## src/rtl/fetch_ctrl.sv

```systemverilog
// fetch_ctrl: producer side of the fetch-to-decode instruction queue.
// Generates the sequential fetch PC, issues FETCH_WIDTH-wide ICache requests,
// tracks in-flight requests with a credit scheme, and holds returned packets
// until the instruction buffer accepts them. A redirect reloads the PC,
// flushes held packets and drains stale in-flight responses.
// Optional build macro: FETCH_CTRL_PERF_EN adds three saturating perf counters
// (perf_req_cnt, perf_drop_cnt, perf_bp_cnt).
module fetch_ctrl #(
  parameter int CPU_ADDR_BITS = 32,
  parameter int CPU_INST_BITS = 32,
  parameter int FETCH_WIDTH   = 2,
  parameter int MAX_INFLIGHT  = 2,
  parameter logic [CPU_ADDR_BITS-1:0] RESET_PC = 32'h0000_0000
) (
  input  logic                                 clk,
  input  logic                                 rst_n,
  input  logic                                 redirect_val,
  input  logic [CPU_ADDR_BITS-1:0]             redirect_pc,
  output logic                                 icache_req_val,
  input  logic                                 icache_req_rdy,
  output logic [CPU_ADDR_BITS-1:0]             icache_req_addr,
  input  logic                                 icache_resp_val,
  input  logic [FETCH_WIDTH*CPU_INST_BITS-1:0] icache_resp_data,
  output logic [CPU_ADDR_BITS-1:0]             pc,
  output logic [FETCH_WIDTH*CPU_INST_BITS-1:0] icache_dout,
  output logic                                 icache_dout_val,
  input  logic                                 inst_buffer_rdy
`ifdef FETCH_CTRL_PERF_EN
  ,
  output logic [31:0]                          perf_req_cnt,
  output logic [31:0]                          perf_drop_cnt,
  output logic [31:0]                          perf_bp_cnt
`endif
);

  localparam int PKT_BITS = FETCH_WIDTH * CPU_INST_BITS;
  localparam int PTR_W    = (MAX_INFLIGHT > 1) ? $clog2(MAX_INFLIGHT) : 1;
  localparam int CNT_W    = $clog2(MAX_INFLIGHT + 1);
  localparam int SUM_W    = CNT_W + 1;

  localparam logic [CPU_ADDR_BITS-1:0] PC_STRIDE = CPU_ADDR_BITS'(FETCH_WIDTH * 4);
  localparam logic [CPU_ADDR_BITS-1:0] ALIGN_MASK = ~(CPU_ADDR_BITS'(3));
  localparam logic [PTR_W-1:0]         PTR_LAST  = PTR_W'(MAX_INFLIGHT - 1);
  localparam logic [SUM_W-1:0]         CREDITS   = SUM_W'(MAX_INFLIGHT);
  localparam logic [CNT_W-1:0]         CNT_ONE   = CNT_W'(1);

  typedef enum logic [1:0] {
    ST_BOOT  = 2'd0,
    ST_RUN   = 2'd1,
    ST_DRAIN = 2'd2
  } state_e;

  // Circular pointer advance; works for any depth, not only powers of two.
  function automatic logic [PTR_W-1:0] next_ptr(input logic [PTR_W-1:0] p);
    logic [PTR_W-1:0] r;
    if (p == PTR_LAST) begin
      r = '0;
    end else begin
      r = p + PTR_W'(1);
    end
    return r;
  endfunction

  // Architectural state
  state_e                     state_q, state_d;
  logic [CPU_ADDR_BITS-1:0]   fetch_pc_q, fetch_pc_d;
  logic [CNT_W-1:0]           outstanding_q, outstanding_d;
  logic [CNT_W-1:0]           held_q, held_d;
  logic [CNT_W-1:0]           drop_cnt_q, drop_cnt_d;

  // PC FIFO: addresses of accepted, not yet answered requests
  logic [CPU_ADDR_BITS-1:0]   pc_mem_q [MAX_INFLIGHT];
  logic [CPU_ADDR_BITS-1:0]   pc_mem_d [MAX_INFLIGHT];
  logic [PTR_W-1:0]           pc_wr_ptr_q, pc_wr_ptr_d;
  logic [PTR_W-1:0]           pc_rd_ptr_q, pc_rd_ptr_d;

  // Response FIFO: returned packets paired with their PC, waiting for the buffer
  logic [CPU_ADDR_BITS-1:0]   rsp_pc_mem_q [MAX_INFLIGHT];
  logic [CPU_ADDR_BITS-1:0]   rsp_pc_mem_d [MAX_INFLIGHT];
  logic [PKT_BITS-1:0]        rsp_data_mem_q [MAX_INFLIGHT];
  logic [PKT_BITS-1:0]        rsp_data_mem_d [MAX_INFLIGHT];
  logic [PTR_W-1:0]           rsp_wr_ptr_q, rsp_wr_ptr_d;
  logic [PTR_W-1:0]           rsp_rd_ptr_q, rsp_rd_ptr_d;

  // Per-cycle events
  logic [SUM_W-1:0]           credit_sum_s;
  logic                       req_val_s;
  logic                       accept_s;
  logic                       resp_take_s;
  logic                       resp_push_s;
  logic                       resp_drop_s;
  logic                       dout_val_s;
  logic                       pop_s;

  // Decode this cycle's handshakes; a response with nothing outstanding is ignored.
  always_comb begin
    credit_sum_s = {1'b0, outstanding_q} + {1'b0, held_q};
    req_val_s    = (state_q == ST_RUN) && !redirect_val && (credit_sum_s < CREDITS);
    accept_s     = req_val_s && icache_req_rdy;
    resp_take_s  = icache_resp_val && (outstanding_q != '0);
    resp_push_s  = resp_take_s && (state_q == ST_RUN) && !redirect_val;
    resp_drop_s  = resp_take_s && !resp_push_s;
    dout_val_s   = (held_q != '0) && !redirect_val;
    pop_s        = dout_val_s && inst_buffer_rdy;
  end

  // Counters move by their net change; redirect flushes held packets and
  // arms drop_cnt with whatever is still in flight after this cycle.
  always_comb begin
    outstanding_d = outstanding_q;
    held_d        = held_q;
    drop_cnt_d    = drop_cnt_q;

    if (accept_s && !resp_take_s) begin
      outstanding_d = outstanding_q + CNT_ONE;
    end else if (!accept_s && resp_take_s) begin
      outstanding_d = outstanding_q - CNT_ONE;
    end else begin
      outstanding_d = outstanding_q;
    end

    if (redirect_val) begin
      held_d = '0;
    end else if (resp_push_s && !pop_s) begin
      held_d = held_q + CNT_ONE;
    end else if (!resp_push_s && pop_s) begin
      held_d = held_q - CNT_ONE;
    end else begin
      held_d = held_q;
    end

    if (redirect_val) begin
      // no accept is possible here, so this equals outstanding_d
      drop_cnt_d = resp_take_s ? (outstanding_q - CNT_ONE) : outstanding_q;
    end else if ((state_q == ST_DRAIN) && resp_take_s) begin
      drop_cnt_d = drop_cnt_q - CNT_ONE;
    end else begin
      drop_cnt_d = drop_cnt_q;
    end
  end

  // Next-state logic; DRAIN is entered only when stale responses remain.
  always_comb begin
    state_d = state_q;
    case (state_q)
      ST_BOOT: begin
        state_d = ST_RUN;
      end
      ST_RUN: begin
        if (redirect_val && (drop_cnt_d != '0)) begin
          state_d = ST_DRAIN;
        end else begin
          state_d = ST_RUN;
        end
      end
      ST_DRAIN: begin
        if (drop_cnt_d == '0) begin
          state_d = ST_RUN;
        end else begin
          state_d = ST_DRAIN;
        end
      end
      default: begin
        state_d = ST_BOOT;
      end
    endcase
  end

  // Fetch PC: reload on redirect (word aligned), otherwise advance on accept.
  always_comb begin
    fetch_pc_d = fetch_pc_q;
    if (redirect_val) begin
      fetch_pc_d = redirect_pc & ALIGN_MASK;
    end else if (accept_s) begin
      fetch_pc_d = fetch_pc_q + PC_STRIDE;
    end else begin
      fetch_pc_d = fetch_pc_q;
    end
  end

  // PC FIFO update: write on accept, read when a response is kept.
  always_comb begin
    pc_mem_d    = pc_mem_q;
    pc_wr_ptr_d = pc_wr_ptr_q;
    pc_rd_ptr_d = pc_rd_ptr_q;
    if (redirect_val) begin
      pc_wr_ptr_d = '0;
      pc_rd_ptr_d = '0;
    end else begin
      if (accept_s) begin
        pc_mem_d[pc_wr_ptr_q] = fetch_pc_q;
        pc_wr_ptr_d           = next_ptr(pc_wr_ptr_q);
      end else begin
        pc_wr_ptr_d = pc_wr_ptr_q;
      end
      if (resp_push_s) begin
        pc_rd_ptr_d = next_ptr(pc_rd_ptr_q);
      end else begin
        pc_rd_ptr_d = pc_rd_ptr_q;
      end
    end
  end

  // Response FIFO update: push kept responses with their PC, pop on buffer accept.
  always_comb begin
    rsp_pc_mem_d   = rsp_pc_mem_q;
    rsp_data_mem_d = rsp_data_mem_q;
    rsp_wr_ptr_d   = rsp_wr_ptr_q;
    rsp_rd_ptr_d   = rsp_rd_ptr_q;
    if (redirect_val) begin
      rsp_wr_ptr_d = '0;
      rsp_rd_ptr_d = '0;
    end else begin
      if (resp_push_s) begin
        rsp_pc_mem_d[rsp_wr_ptr_q]   = pc_mem_q[pc_rd_ptr_q];
        rsp_data_mem_d[rsp_wr_ptr_q] = icache_resp_data;
        rsp_wr_ptr_d                 = next_ptr(rsp_wr_ptr_q);
      end else begin
        rsp_wr_ptr_d = rsp_wr_ptr_q;
      end
      if (pop_s) begin
        rsp_rd_ptr_d = next_ptr(rsp_rd_ptr_q);
      end else begin
        rsp_rd_ptr_d = rsp_rd_ptr_q;
      end
    end
  end

  // State and FIFO registers with asynchronous reset.
  always_ff @(posedge clk or negedge rst_n) begin
    if (!rst_n) begin
      state_q       <= ST_BOOT;
      fetch_pc_q    <= RESET_PC;
      outstanding_q <= '0;
      held_q        <= '0;
      drop_cnt_q    <= '0;
      pc_wr_ptr_q   <= '0;
      pc_rd_ptr_q   <= '0;
      rsp_wr_ptr_q  <= '0;
      rsp_rd_ptr_q  <= '0;
      for (int i = 0; i < MAX_INFLIGHT; i++) begin
        pc_mem_q[i]       <= '0;
        rsp_pc_mem_q[i]   <= '0;
        rsp_data_mem_q[i] <= '0;
      end
    end else begin
      state_q        <= state_d;
      fetch_pc_q     <= fetch_pc_d;
      outstanding_q  <= outstanding_d;
      held_q         <= held_d;
      drop_cnt_q     <= drop_cnt_d;
      pc_wr_ptr_q    <= pc_wr_ptr_d;
      pc_rd_ptr_q    <= pc_rd_ptr_d;
      rsp_wr_ptr_q   <= rsp_wr_ptr_d;
      rsp_rd_ptr_q   <= rsp_rd_ptr_d;
      pc_mem_q       <= pc_mem_d;
      rsp_pc_mem_q   <= rsp_pc_mem_d;
      rsp_data_mem_q <= rsp_data_mem_d;
    end
  end

  // Output drive: packet fields are zero whenever nothing valid is presented.
  always_comb begin
    icache_req_val  = req_val_s;
    icache_req_addr = fetch_pc_q;
    icache_dout_val = dout_val_s;
    if (dout_val_s) begin
      pc          = rsp_pc_mem_q[rsp_rd_ptr_q];
      icache_dout = rsp_data_mem_q[rsp_rd_ptr_q];
    end else begin
      pc          = '0;
      icache_dout = '0;
    end
  end

`ifdef FETCH_CTRL_PERF_EN
  logic [31:0] perf_req_cnt_q,  perf_req_cnt_d;
  logic [31:0] perf_drop_cnt_q, perf_drop_cnt_d;
  logic [31:0] perf_bp_cnt_q,   perf_bp_cnt_d;

  // Saturating event counters; unaffected by redirect.
  always_comb begin
    perf_req_cnt_d  = perf_req_cnt_q;
    perf_drop_cnt_d = perf_drop_cnt_q;
    perf_bp_cnt_d   = perf_bp_cnt_q;
    if (accept_s && (perf_req_cnt_q != 32'hFFFF_FFFF)) begin
      perf_req_cnt_d = perf_req_cnt_q + 32'd1;
    end else begin
      perf_req_cnt_d = perf_req_cnt_q;
    end
    if (resp_drop_s && (perf_drop_cnt_q != 32'hFFFF_FFFF)) begin
      perf_drop_cnt_d = perf_drop_cnt_q + 32'd1;
    end else begin
      perf_drop_cnt_d = perf_drop_cnt_q;
    end
    if (dout_val_s && !inst_buffer_rdy && (perf_bp_cnt_q != 32'hFFFF_FFFF)) begin
      perf_bp_cnt_d = perf_bp_cnt_q + 32'd1;
    end else begin
      perf_bp_cnt_d = perf_bp_cnt_q;
    end
  end

  // Perf counter registers.
  always_ff @(posedge clk or negedge rst_n) begin
    if (!rst_n) begin
      perf_req_cnt_q  <= 32'd0;
      perf_drop_cnt_q <= 32'd0;
      perf_bp_cnt_q   <= 32'd0;
    end else begin
      perf_req_cnt_q  <= perf_req_cnt_d;
      perf_drop_cnt_q <= perf_drop_cnt_d;
      perf_bp_cnt_q   <= perf_bp_cnt_d;
    end
  end

  assign perf_req_cnt  = perf_req_cnt_q;
  assign perf_drop_cnt = perf_drop_cnt_q;
  assign perf_bp_cnt   = perf_bp_cnt_q;
`else
  // Drop events only feed the optional perf counters.
  logic unused_drop_s;
  assign unused_drop_s = resp_drop_s;
`endif

endmodule

```

## config.mk

```make
export PLATFORM = ihp-sg13g2
export DESIGN_NAME = fetch_ctrl
export DESIGN_NICKNAME = d
export VERILOG_FILES = /design/src/rtl/fetch_ctrl.sv
export SDC_FILE = /design/constraint.sdc
export NUM_CORES = 1
export LEC_CHECK = 0
export BUFFER_PORTS_ARGS = -buffer_cell sg13g2_buf_2
export CAP_MARGIN = 10
export CORE_MARGIN = 30
export CORE_UTILIZATION = 40
export CTS_BUF_LIST = sg13g2_buf_4
export CTS_CLUSTER_DIAMETER = 150
export DETAILED_ROUTE_END_ITERATION = 7
export SKIP_CTS_REPAIR_TIMING = 1
export SYNTH_ARGS = -nofsm -noshare
export SYNTH_HDL_FRONTEND = slang
export SYNTH_SLANG_ARGS = --single-unit
```

## constraint.sdc

```tcl
create_clock -name clk -period 2.71 [get_ports clk]
set_input_delay 0.4065 -clock clk [delete_from_list [all_inputs] [get_ports clk]]
set_output_delay 0.4065 -clock clk [all_outputs]
set_load 0.02 [all_outputs]
```

* Yosys cells after proc, flatten, opt, wreduce, memory -nomap -nowiden *
Index checks and enable logic that the tools add are counted.
Widths: inputs -> output; s select.

operators by class
  $add $sub $neg = 11
  bitwise gates (word level) = 5
  equality and inequality tests = 2
  reductions and logical operators = 33
  multiplexer cells = 45
  $lt $le $gt $ge = 7

operators with widths
  kind                   count
  $mux 32                11
  $mux 64                5
  $bwmux 128             1
  $bwmux 64              2
  $demux 32 s1           2
  $demux 64 s1           1
  $add 32x4->32 const B  1
  $mux 2                 10
  $logic_and 1x1->1      16
  $reduce_bool 2->1      7
  $mux 1                 12
  $ge 2x2->1 const B     4
  $not 1->2              4
  $pmux 2 s3             1
  $sub 2x1->2 const B    3
  $logic_not 1->1        5
  $add 1x1->1 const B    4
  $add 2x1->2 const B    2
  $logic_not 2->1        2
  $lt 2x1->1 const B     2
  $reduce_and 2->1       2
  $add 2x2->3            1
  $lt 3x2->1 const B     1
  $reduce_bool 3->1      1
  3 further kinds        3

word-level totals
  output and inout bits = 130
  bits of input ports = 102
  word-level logic and storage cells = 118
  register bits = 300

* Depth between registers and ports, before layout *
Gate-level depths: netlist of the first run.

  word-level depth = 9
  depth in mapped cells = 9
  gate-level depth less buffers = 5

* Least setup slack after synthesis of the first run *
OpenSTA, ideal clock, no wires.

  kind = input to output
  start = in redirect_val
  end = out icache_dout[14]
  required time = 2.304 ns
  stages on the path = 7
  path buffers = 4
  arrival = 1.152 ns
  slack = 1.152 ns
  cells stage by stage = buf_2 -> inv_1 -> o21ai_1 -> buf_1 -> buf_2 -> buf_1 -> nor2_1

between the ends
  word-level cells in the longest chain between the ends = 3

RTL lines
  what               line  text
  start, declared    17    input logic redirect_val,
  $logic_not 1->1    103   dout_val_s = (held_q != '0) && !redirect_val;
  $logic_and 1x1->1  103
  $mux 64            267   if (dout_val_s) begin
  end, declared      25    output logic [FETCH_WIDTH*CPU_INST_BITS-1:0] icache_dout,

Every way passes these cells.

* Worst setup path after layout of the first run *
  start = reg held_q[1]
  end = out icache_dout[60]

between the ends
  word-level cells in the longest chain between the ends = 3

RTL lines
  what                    line  text
  start, declared         68    logic [CNT_W-1:0] held_q, held_d;
  start signal, assigned  250   held_q <= held_d;
  $reduce_bool 2->1       103
  $logic_and 1x1->1       103
  $mux 64                 267

Every way passes these cells.

==> results of run 1 <==
==> where the power goes <==
part	internal (mW)	switching [mW]
clock network	0.676	0.956
logic	1.36	1.25
registers	7.86	0.529
total	9.89	2.73
==> per-stage QoR <==
step / util, % / instances / cell area (sq um)
floorplan: - / 1319 / 25500
global placement: 43.6 / 1617 / 27400
detailed placement: 43.6 / 1617 / 27400
CTS: 44.7 / 1667 / 28100
global route: 44.7 / 1667 / 28100
finish: 44.7 / 1667 / 28100
==> flip-flops by register name, indices dropped and copies added, names as in the netlist, 2 cells and up <==
name             cells
icache_req_addr     30
rsp_pc_mem_q        60
rsp_data_mem_q     128
held_q               2
drop_cnt_q           2
state_q              2
pc_mem_q            60
outstanding_q        2
==> worst max-delay path: stages, from the launching register on <==
cell	delay, ns
dfrbpq_1	0.25
o21ai_1	0.58
buf_4	0.31
buf_1	0.17
nor2_1	0.08
buf_2	0.11
==> synth_stat cells <==
master	number	share of area, %
or4_1	1	0.057
tielo	1	0.029
and4_1	3	0.17
nand2_1	48	1.4
a21oi_2	2	0.11
buf_8	33	3.1
a21o_1	6	0.30
buf_4	8	0.46
and3_1	2	0.10
buf_1	51	1.5
nand2b_1	5	0.18
nor2b_1	136	4.8
a21oi_1	195	6.9
nor2_1	175	5.0
mux2_2	1	0.078
nand3_1	20	0.71
xor2_1	4	0.23
nor3_1	6	0.21
or2_2	1	0.043
nand3b_1	4	0.20
dfrbpq_1	290	56
nor4_1	4	0.17
inv_2	1	0.029
nor4_2	4	0.34
nand4_1	12	0.51
nor2_2	2	0.086
or3_1	3	0.15
o21ai_1	40	1.4
inv_1	23	0.49
a221oi_1	1	0.057
buf_16	2	0.36
or2_1	1	0.036
a22oi_1	18	0.77
mux2_1	182	13
buf_2	22	0.78
and2_1	2	0.071
xnor2_1	6	0.34
nor2b_2	1	0.050
==> worst max-delay path by stage <==
stage / startpoint / to / slack, ns / cells after the start
after global placement: redirect_val / rsp_data_mem_q[72] / 0.66 / 7
after floorplan: redirect_val / icache_dout[14] / 1.15 / 7
after global routing: held_q[1] / pc[30] / 0.1 / 5
final: held_q[1] / icache_dout[60] / 0.42 / 5
after CTS: held_q[1] / pc[23] / 0.25 / 5
after detailed placement: redirect_val / rsp_data_mem_q[76] / 0.65 / 7
==> cell type report <==
class | instances | area (sq um)
clock buffer | 49 | 711
clock inverter | 1 | 18.1
fill | 3749 | 34800
inverter | 24 | 132
multi-input combinational | 885 | 9550
sequential | 290 | 14200
tie | 4 | 29.0
timing repair buffer | 414 | 3460
==> kinds of logic (layout without fill, tap and decap cells) <==
logic type                Yosys count  after routing  share of synthesized area [%]
AOI/OAI and AO/OA                 262            262                           9.61
xor gates and xnor gates           10             10                          0.570
buffers and inverters             140            488                           6.63
DFF                               290            290                           55.8
muxes                             183            183                           13.1
other                               1              4                         0.0285
and+or+nand+nor                   430            430                           14.3
==> layer usage <==
| layer | vias to the layer above | track usage, % | part of all wire [%] | routed length [um] |
|---|---|---|---|---|
| Metal1 | 5390 | - | - | - |
| Metal3 | 81 | 12.8 | 51 | 27200 |
| Metal5 | - | 0 | 0.021 | 11 |
| Metal4 | 4 | 0 | 0.56 | 300 |
| Metal2 | 4767 | 15.4 | 48 | 25800 |
==> impl_metrics.tcl, run 1 <==
set metrics [dict create \
    worstSetupEndpointType "primary output" \
    route.detailed.drc 0 \
    avgSynthCellArea_sq_um 19.3 \
    p_leak_nw 2310 \
    totalPowerFinal_mw 12.6 \
    drive_above_1_share_pct 18.0 \
    start_kind "flop" \
    num_rows 66 \
    min_from "redirect_pc[17]" \
    clockRootBuffer "buf_4" \
    clk-insertion-delay-late_ns 0.38 \
    hpwl_um 42900 \
    reg2reg_from "state_q[0]" \
    portBuffers 225 \
    start_util_pct 40.5 \
    fin_skew_ns 0.0108 \
    layout_commonest_cell "dfrbpq_1" \
    r2r_setup_slack_ns 1.07 \
    finalMaxSlewViolations 0 \
    max-cap-violations 0 \
    finalWorstSetupSlack_ns 0.422 \
    tns_ns 0 \
    die_x_um 312 \
    numCtsBuffers 46 \
    n_tap_cell 0 \
    htree_levels 3 \
    drv_fanout 0 \
    cts.sinks 290 \
    ios 232 \
    num_vias 10200 \
    powerDensity_mw_per_mm2 449 \
    grtUsageTotal_pct 7.01 \
    ys_seq_area_share_pct 55.8 \
    yosysWarnings 1 \
    wire_per_inst_um 32.0 \
    cts_tree "done" \
    netlist_area_sq_mm 0.0255 \
    synth_seq_cells 290 \
    ant_nets 0 \
    diodes 0 \
    grt-ovfl-total 0 \
    finalCritPeriodShare_pct 84.4 \
    hold_viol 0 \
    cp.required_ns 2.30 \
    die_y_um 312 \
    finalCriticalPeriod_ns 2.29 \
    rsz0062_at_grt "false" \
    critPathKind "flop to primary output" \
    grt_antenna_before_repair 0 \
    syn_to_final_growth_pct 10.4 \
    grt_max_degree 9 \
    grt_pass1_wl_um 80300 \
    relSlewSlack_pct 71.6 \
    drtPass1Iterations 4 \
    clock_path_buffers 3 \
    outcome "complete, no violations" \
    clkTransAtPathRegs_ns 0.06 \
    dieArea_sq_mm 0.0975 \
    pre_cts_slack_ns 0.653 \
    setup_viol_count_final 0 \
    final_cell_mix "dfrbpq_1 (290), buf_2 (235), a21oi_1 (195), mux2_1 (182), buf_1 (176)" \
    wl_um 53300 \
    hp-class "input pin to flop" \
    r2r-end "pc_mem_q[62]" \
    grt_pass1_vias 11000 \
    routabilityCongestion 0.578 \
    synth.distinct_cells 38 \
    fin_nets 1767 \
    whs_path_depth 3 \
    synthCells 1316 \
    via_per_inst 6.14 \
    cp_max_fo 8 \
    min_to "icache_req_addr[17]" \
    timing.fmax_ghz 0.437 \
    worst_slew_pin_slew_ns 0.713 \
    r2r_cells 5 \
    detail_route.iter0.violations 405 \
    arrival_ns 1.88 \
    core_area_sq_mm 0.0629 \
    whs_ns 0.185 \
    ir_worst_vdd_mv 6.30 \
]
No activity file was read; power rests on OpenSTA's default activity.
==> run 2: changes to the inputs <==
clock period = 2.3 ns   (was 2.71 ns; I/O delays follow)
==> run 2 against run 1 <==
Non-clock buffer count increased by 5; hold slack got worse by 0.064 ns; clock power increased by 18%; first-iteration DRC count is 9.4% lower; register-to-register slack worse by 0.44 ns; wire length grew 0.44%; power is 18% higher; sequential power up 18%; die area unchanged; core utilization up 0.28 points; sequential cell count did not move.
==> impl_metrics.tcl, run 2 (same netlist as run 1, synthesis figures left out) <==
set metrics [dict create \
    cp_slowest_cell "dfrbpq_1" \
    setup_viol_count_final 0 \
    wl_um 53600 \
    routabilityCongestion 0.578 \
    tns_ns 0 \
    crit_chain "buf_1 -> buf_1 -> buf_1 -> nor2b_1 -> a21oi_1 -> nor2_1 -> buf_2" \
    drive_above_1_share_pct 19.1 \
    clockRootBuffer "buf_4" \
    n_fill_cell 3712 \
    via_per_inst 6.11 \
    drv_fanout 0 \
    grt_pass1_vias 11100 \
    grtUsageTotal_pct 7.02 \
    max-cap-violations 0 \
    hold_viol 0 \
    route.detailed.drc 0 \
    largest_register_ffs 128 \
    cp.required_ns 1.96 \
    cp_common_cell "buf_1" \
    worstSetupEndpointType "primary output" \
    ant_nets 0 \
    outcome "complete, no violations" \
    reg2reg_from "icache_req_addr[13]" \
    dieArea_sq_mm 0.0975 \
    min_from "redirect_pc[19]" \
    finalCritPeriodShare_pct 85.7 \
    totalPowerFinal_mw 14.9 \
    fin_skew_ns 0.0174 \
    drtPass1Iterations 4 \
    num_rows 66 \
    cpPeakStageDelay_ns 0.30 \
    clkTransAtPathRegs_ns 0.06 \
    die_y_um 312 \
    powerDensity_mw_per_mm2 526 \
    p_leak_nw 2310 \
    largest_register "rsp_data_mem_q" \
    start_kind "flop" \
    ir_worst_vdd_mv 5.59 \
    rsz0062_at_grt "false" \
    relSlewSlack_pct 84.5 \
    grt_max_degree 9 \
    critPathKind "flop to primary output" \
    finalMaxSlewViolations 0 \
    htree_levels 3 \
    clock_path_buffers 3 \
    n_tap_cell 0 \
    grt-ovfl-total 0 \
    layout_commonest_cell "dfrbpq_1" \
    worst_slew_pin_slew_ns 0.389 \
    critPathLaunch "rsp_rd_ptr_q" \
    cts.sinks 290 \
    top_regs "rsp_data_mem_q (128), pc_mem_q (60), rsp_pc_mem_q (60)" \
    syn_to_final_growth_pct 11.1 \
    hpwl_um 42700 \
    wire_per_inst_um 32.0 \
    timing.fmax_ghz 0.507 \
    detail_route.iter0.violations 367 \
    diodes 0 \
    final_cell_mix "dfrbpq_1 (290), buf_2 (245), a21oi_1 (195), mux2_1 (182), nor2_1 (175)" \
    ios 232 \
    die_x_um 312 \
    grt_antenna_before_repair 0 \
    num_vias 10200 \
    cp_max_fo 8 \
    core_area_sq_mm 0.0629 \
    finalCriticalPeriod_ns 1.97 \
    start_util_pct 40.5 \
    grt_pass1_wl_um 80000 \
    portBuffers 225 \
    clk-insertion-delay-late_ns 0.39 \
    cts_tree "done" \
    numCtsBuffers 46 \
    whs_ns 0.121 \
    hp-class "input pin to flop" \
    arrival_ns 1.63 \
    fin_nets 1772 \
]
[run 2: changes by cell type in the layout (fill, tap and decap cells not counted)]
cell,previous run,this run
buf_2,235,245
buf_1,176,162
buf_4,51,54
buf_8,1,7
[run 2: through the flow]
| step | utilization, % | cells | cell area (sq um) | worst slack (ns) |
|---|---|---|---|---|
| final | 45.0 | 1672 | 28300 | 0.328 |
| after global routing | 45.0 | 1672 | 28300 | 0.0653 |
| after CTS | 45.0 | 1672 | 28300 | 0.215 |
| after detailed placement | 43.8 | 1622 | 27600 | 0.432 |
| after global placement | 43.8 | 1622 | 27600 | 0.450 |
| after floorplan | - | 1319 | 25500 | 0.865 |
[run 2: path summary, 6_finish.rpt]
| path | end | slack, ns | depth (start not counted) |
|---|---|---|---|
| min reg2reg | pc_mem_q[8] | 0.29 | 2 |
| max in group asynchronous | rsp_pc_mem_q[45] | 1.32 | 5 |
| min | icache_req_addr[19] | 0.12 | 3 |
| max reg2reg | icache_req_addr[31] | 0.63 | 5 |
| max | icache_dout[35] | 0.33 | 7 |
| min in group asynchronous | pc_mem_q[49] | 0.22 | 1 |
[run 2: layer usage]
metal | wire (um) | vias up | GRT usage, %
Metal5 | 0 | - | 0
Metal2 | 25600 | 4757 | 15.2
Metal1 | - | 5395 | -
Metal4 | 441 | 0 | 0
Metal3 | 27500 | 71 | 13.1
[run 2: critical path, delay by kind of cell (launching register included)]
family	cells	cell delay, ns
compound gates	1	0.13
buf+inv	4	0.70
flops	1	0.30
simple gates	2	0.12
[run 2: final cells by class]
class,instances,area (sq um),area share [%]
Sequential cell,290,14200,50.2
Multi-Input combinational cell,885,9550,33.8
Timing Repair Buffer,419,3640,12.9
Clock buffer,49,711,2.51
Inverter,24,132,0.468
Tie cell,4,29.0,0.103
Clock inverter,1,18.1,0.0641
[run 2: where the power goes]
| group | internal [mW] | switching (mW) |
|---|---|---|
| combinational | 1.63 | 1.48 |
| clock | 0.796 | 1.12 |
| sequential | 9.26 | 0.607 |
==> run 3: changes to the inputs <==
--- a/config.mk
+++ b/config.mk
@@ -8,3 +8,3 @@
 export BUFFER_PORTS_ARGS = -buffer_cell sg13g2_buf_2
-export CAP_MARGIN = 10
+export CAP_MARGIN = 20
 export CORE_MARGIN = 30
==> constraint.sdc (replaced) <==
create_clock -name clk -period 2.3 [get_ports clk]
set_input_delay 0.575 -clock clk [delete_from_list [all_inputs] [get_ports clk]]
set_output_delay 0.575 -clock clk [all_outputs]
set_load 0.02 [all_outputs]
==> run 3 against run 2 <==
Critical path depth grew 2; largest cell class unchanged; fmax shrank 5.8%; sequential share of layout area shrank 0.21 points.
==> impl_metrics.tcl, run 3 (same netlist as run 1, synthesis figures left out) <==
set metrics [dict create \
    ios 232 \
    metal2_length_um 25600 \
    layout_commonest_cell "dfrbpq_1" \
    drive_above_1_share_pct 19.0 \
    n_fill_cell 3676 \
    worst_slew_pin_slew_ns 0.399 \
    r2r_cells 9 \
    p_leak_nw 2310 \
    outcome "complete, no violations" \
    whs_path_depth 2 \
    finalMaxSlewViolations 0 \
    grt_antenna_before_repair 0 \
    cp.required_ns 1.73 \
    grt_max_degree 9 \
    tns_ns 0 \
    relSlewSlack_pct 84.1 \
    finalCriticalPeriod_ns 2.09 \
    via_per_inst 6.12 \
    drtPass1Iterations 4 \
    grt-ovfl-total 0 \
    clockRootBuffer "buf_4" \
    r2r_setup_slack_ns 0.48 \
    clk-insertion-delay-late_ns 0.39 \
    die_y_um 312 \
    worstSetupEndpointType "primary output" \
    final_cell_mix "dfrbpq_1 (290), buf_2 (250), a21oi_1 (195), mux2_1 (182), buf_1 (177)" \
    num_rows 66 \
    core_area_sq_mm 0.0629 \
    cts.sinks 290 \
    top_layer "Metal4" \
    largest_register_ffs 128 \
    dieArea_sq_mm 0.0975 \
    detail_route.iter0.violations 352 \
    arrival_ns 1.52 \
    route.detailed.drc 0 \
    fin_skew_ns 0.0141 \
    clock_path_buffers 3 \
    grt_pass1_vias 11200 \
    powerDensity_mw_per_mm2 525 \
    wire_per_inst_um 31.6 \
    dr_wl_metal3_um 27500 \
    hpwl_um 42700 \
    n_tap_cell 0 \
    finalCritPeriodShare_pct 91.0 \
    numCtsBuffers 46 \
    hp-class "flop to flop" \
    setup_viol_count_final 0 \
    grt_pass1_wl_um 80300 \
    critPathKind "input pin to primary output" \
    cts_tree "done" \
    start_kind "input pin" \
    die_x_um 312 \
    ir_worst_vdd_mv 4.33 \
    hold_viol 0 \
    num_vias 10300 \
    rsz0062_at_grt "false" \
    diodes 0 \
    cp_max_fo 8 \
    largest_register "rsp_data_mem_q" \
    max-cap-violations 0 \
    start_util_pct 40.5 \
    drv_fanout 0 \
    ant_nets 0 \
    wl_um 53300 \
    routabilityCongestion 0.577 \
    portBuffers 225 \
    top_regs "rsp_data_mem_q (128), pc_mem_q (60), rsp_pc_mem_q (60)" \
    grtUsageTotal_pct 7.01 \
    clkTransAtPathRegs_ns 0.05 \
    fin_nets 1789 \
    htree_levels 3 \
    dr_wl_metal4_um 290 \
    fin_area_sq_mm 0.0284 \
    timing.fmax_ghz 0.478 \
    placed_cell_area_sq_mm 0.0277 \
    syn_to_final_growth_pct 11.6 \
]
## run 3: cell count changes in the layout (fill, tap and decap cells not counted), sizes merged
cell and delta:
buf +17
## run 3: critical path: stages
cell	delay, ns
buf_2	0.09
inv_1	0.05
o21ai_1	0.04
buf_2	0.12
buf_4	0.12
buf_1	0.15
buf_1	0.18
nor2_1	0.08
buf_2	0.11
## run 3: final timing paths
| kind | start | to |
|---|---|---|
| max in group asynchronous | rst_n | pc_mem_q[35] |
| max | redirect_val | icache_dout[18] |
| min in group asynchronous | rst_n | pc_mem_q[51] |
| min | pc_mem_q[28] | pc_mem_q[28] |
| min reg2reg | pc_mem_q[28] | pc_mem_q[28] |
| max reg2reg | state_q[0] | rsp_pc_mem_q[48] |
## run 3: routing by layer
metal   track usage, %  vias to the layer above
Metal1               -                     5433
Metal4               0                        0
Metal5               0                        -
Metal2            15.3                     4818
Metal3            12.9                       85
## run 3: final cells by class
cell class / instances / area (sq um) / area share (%)
clock inverter: 1 / 18.1 / 0.0639
tie: 4 / 29.0 / 0.102
multi-input combinational: 885 / 9550 / 33.6
inverter: 24 / 132 / 0.466
clock buffer: 49 / 711 / 2.50
sequential: 290 / 14200 / 50.0
timing repair buffer: 436 / 3760 / 13.2
## run 3: per-stage QoR
step	setup WS, ns	utilization [%]	hold slack [ns]	total power [mW]	cells
after floorplan	0.405	-	0.263	12.2	1319
after global placement	0.177	44.0	0.274	13.0	1636
after detailed placement	0.0602	44.0	0.279	13.1	1638
after CTS	0.0672	45.2	0.294	15.0	1688
after global routing	0.0157	45.2	0.294	15.6	1689
final	0.208	45.2	0.293	14.9	1689
## run 3: power by group
group	switching (mW)	internal [mW]
Sequential	0.602	9.26
Combinational	1.50	1.64
Clock	1.13	0.796
Total	3.23	11.7
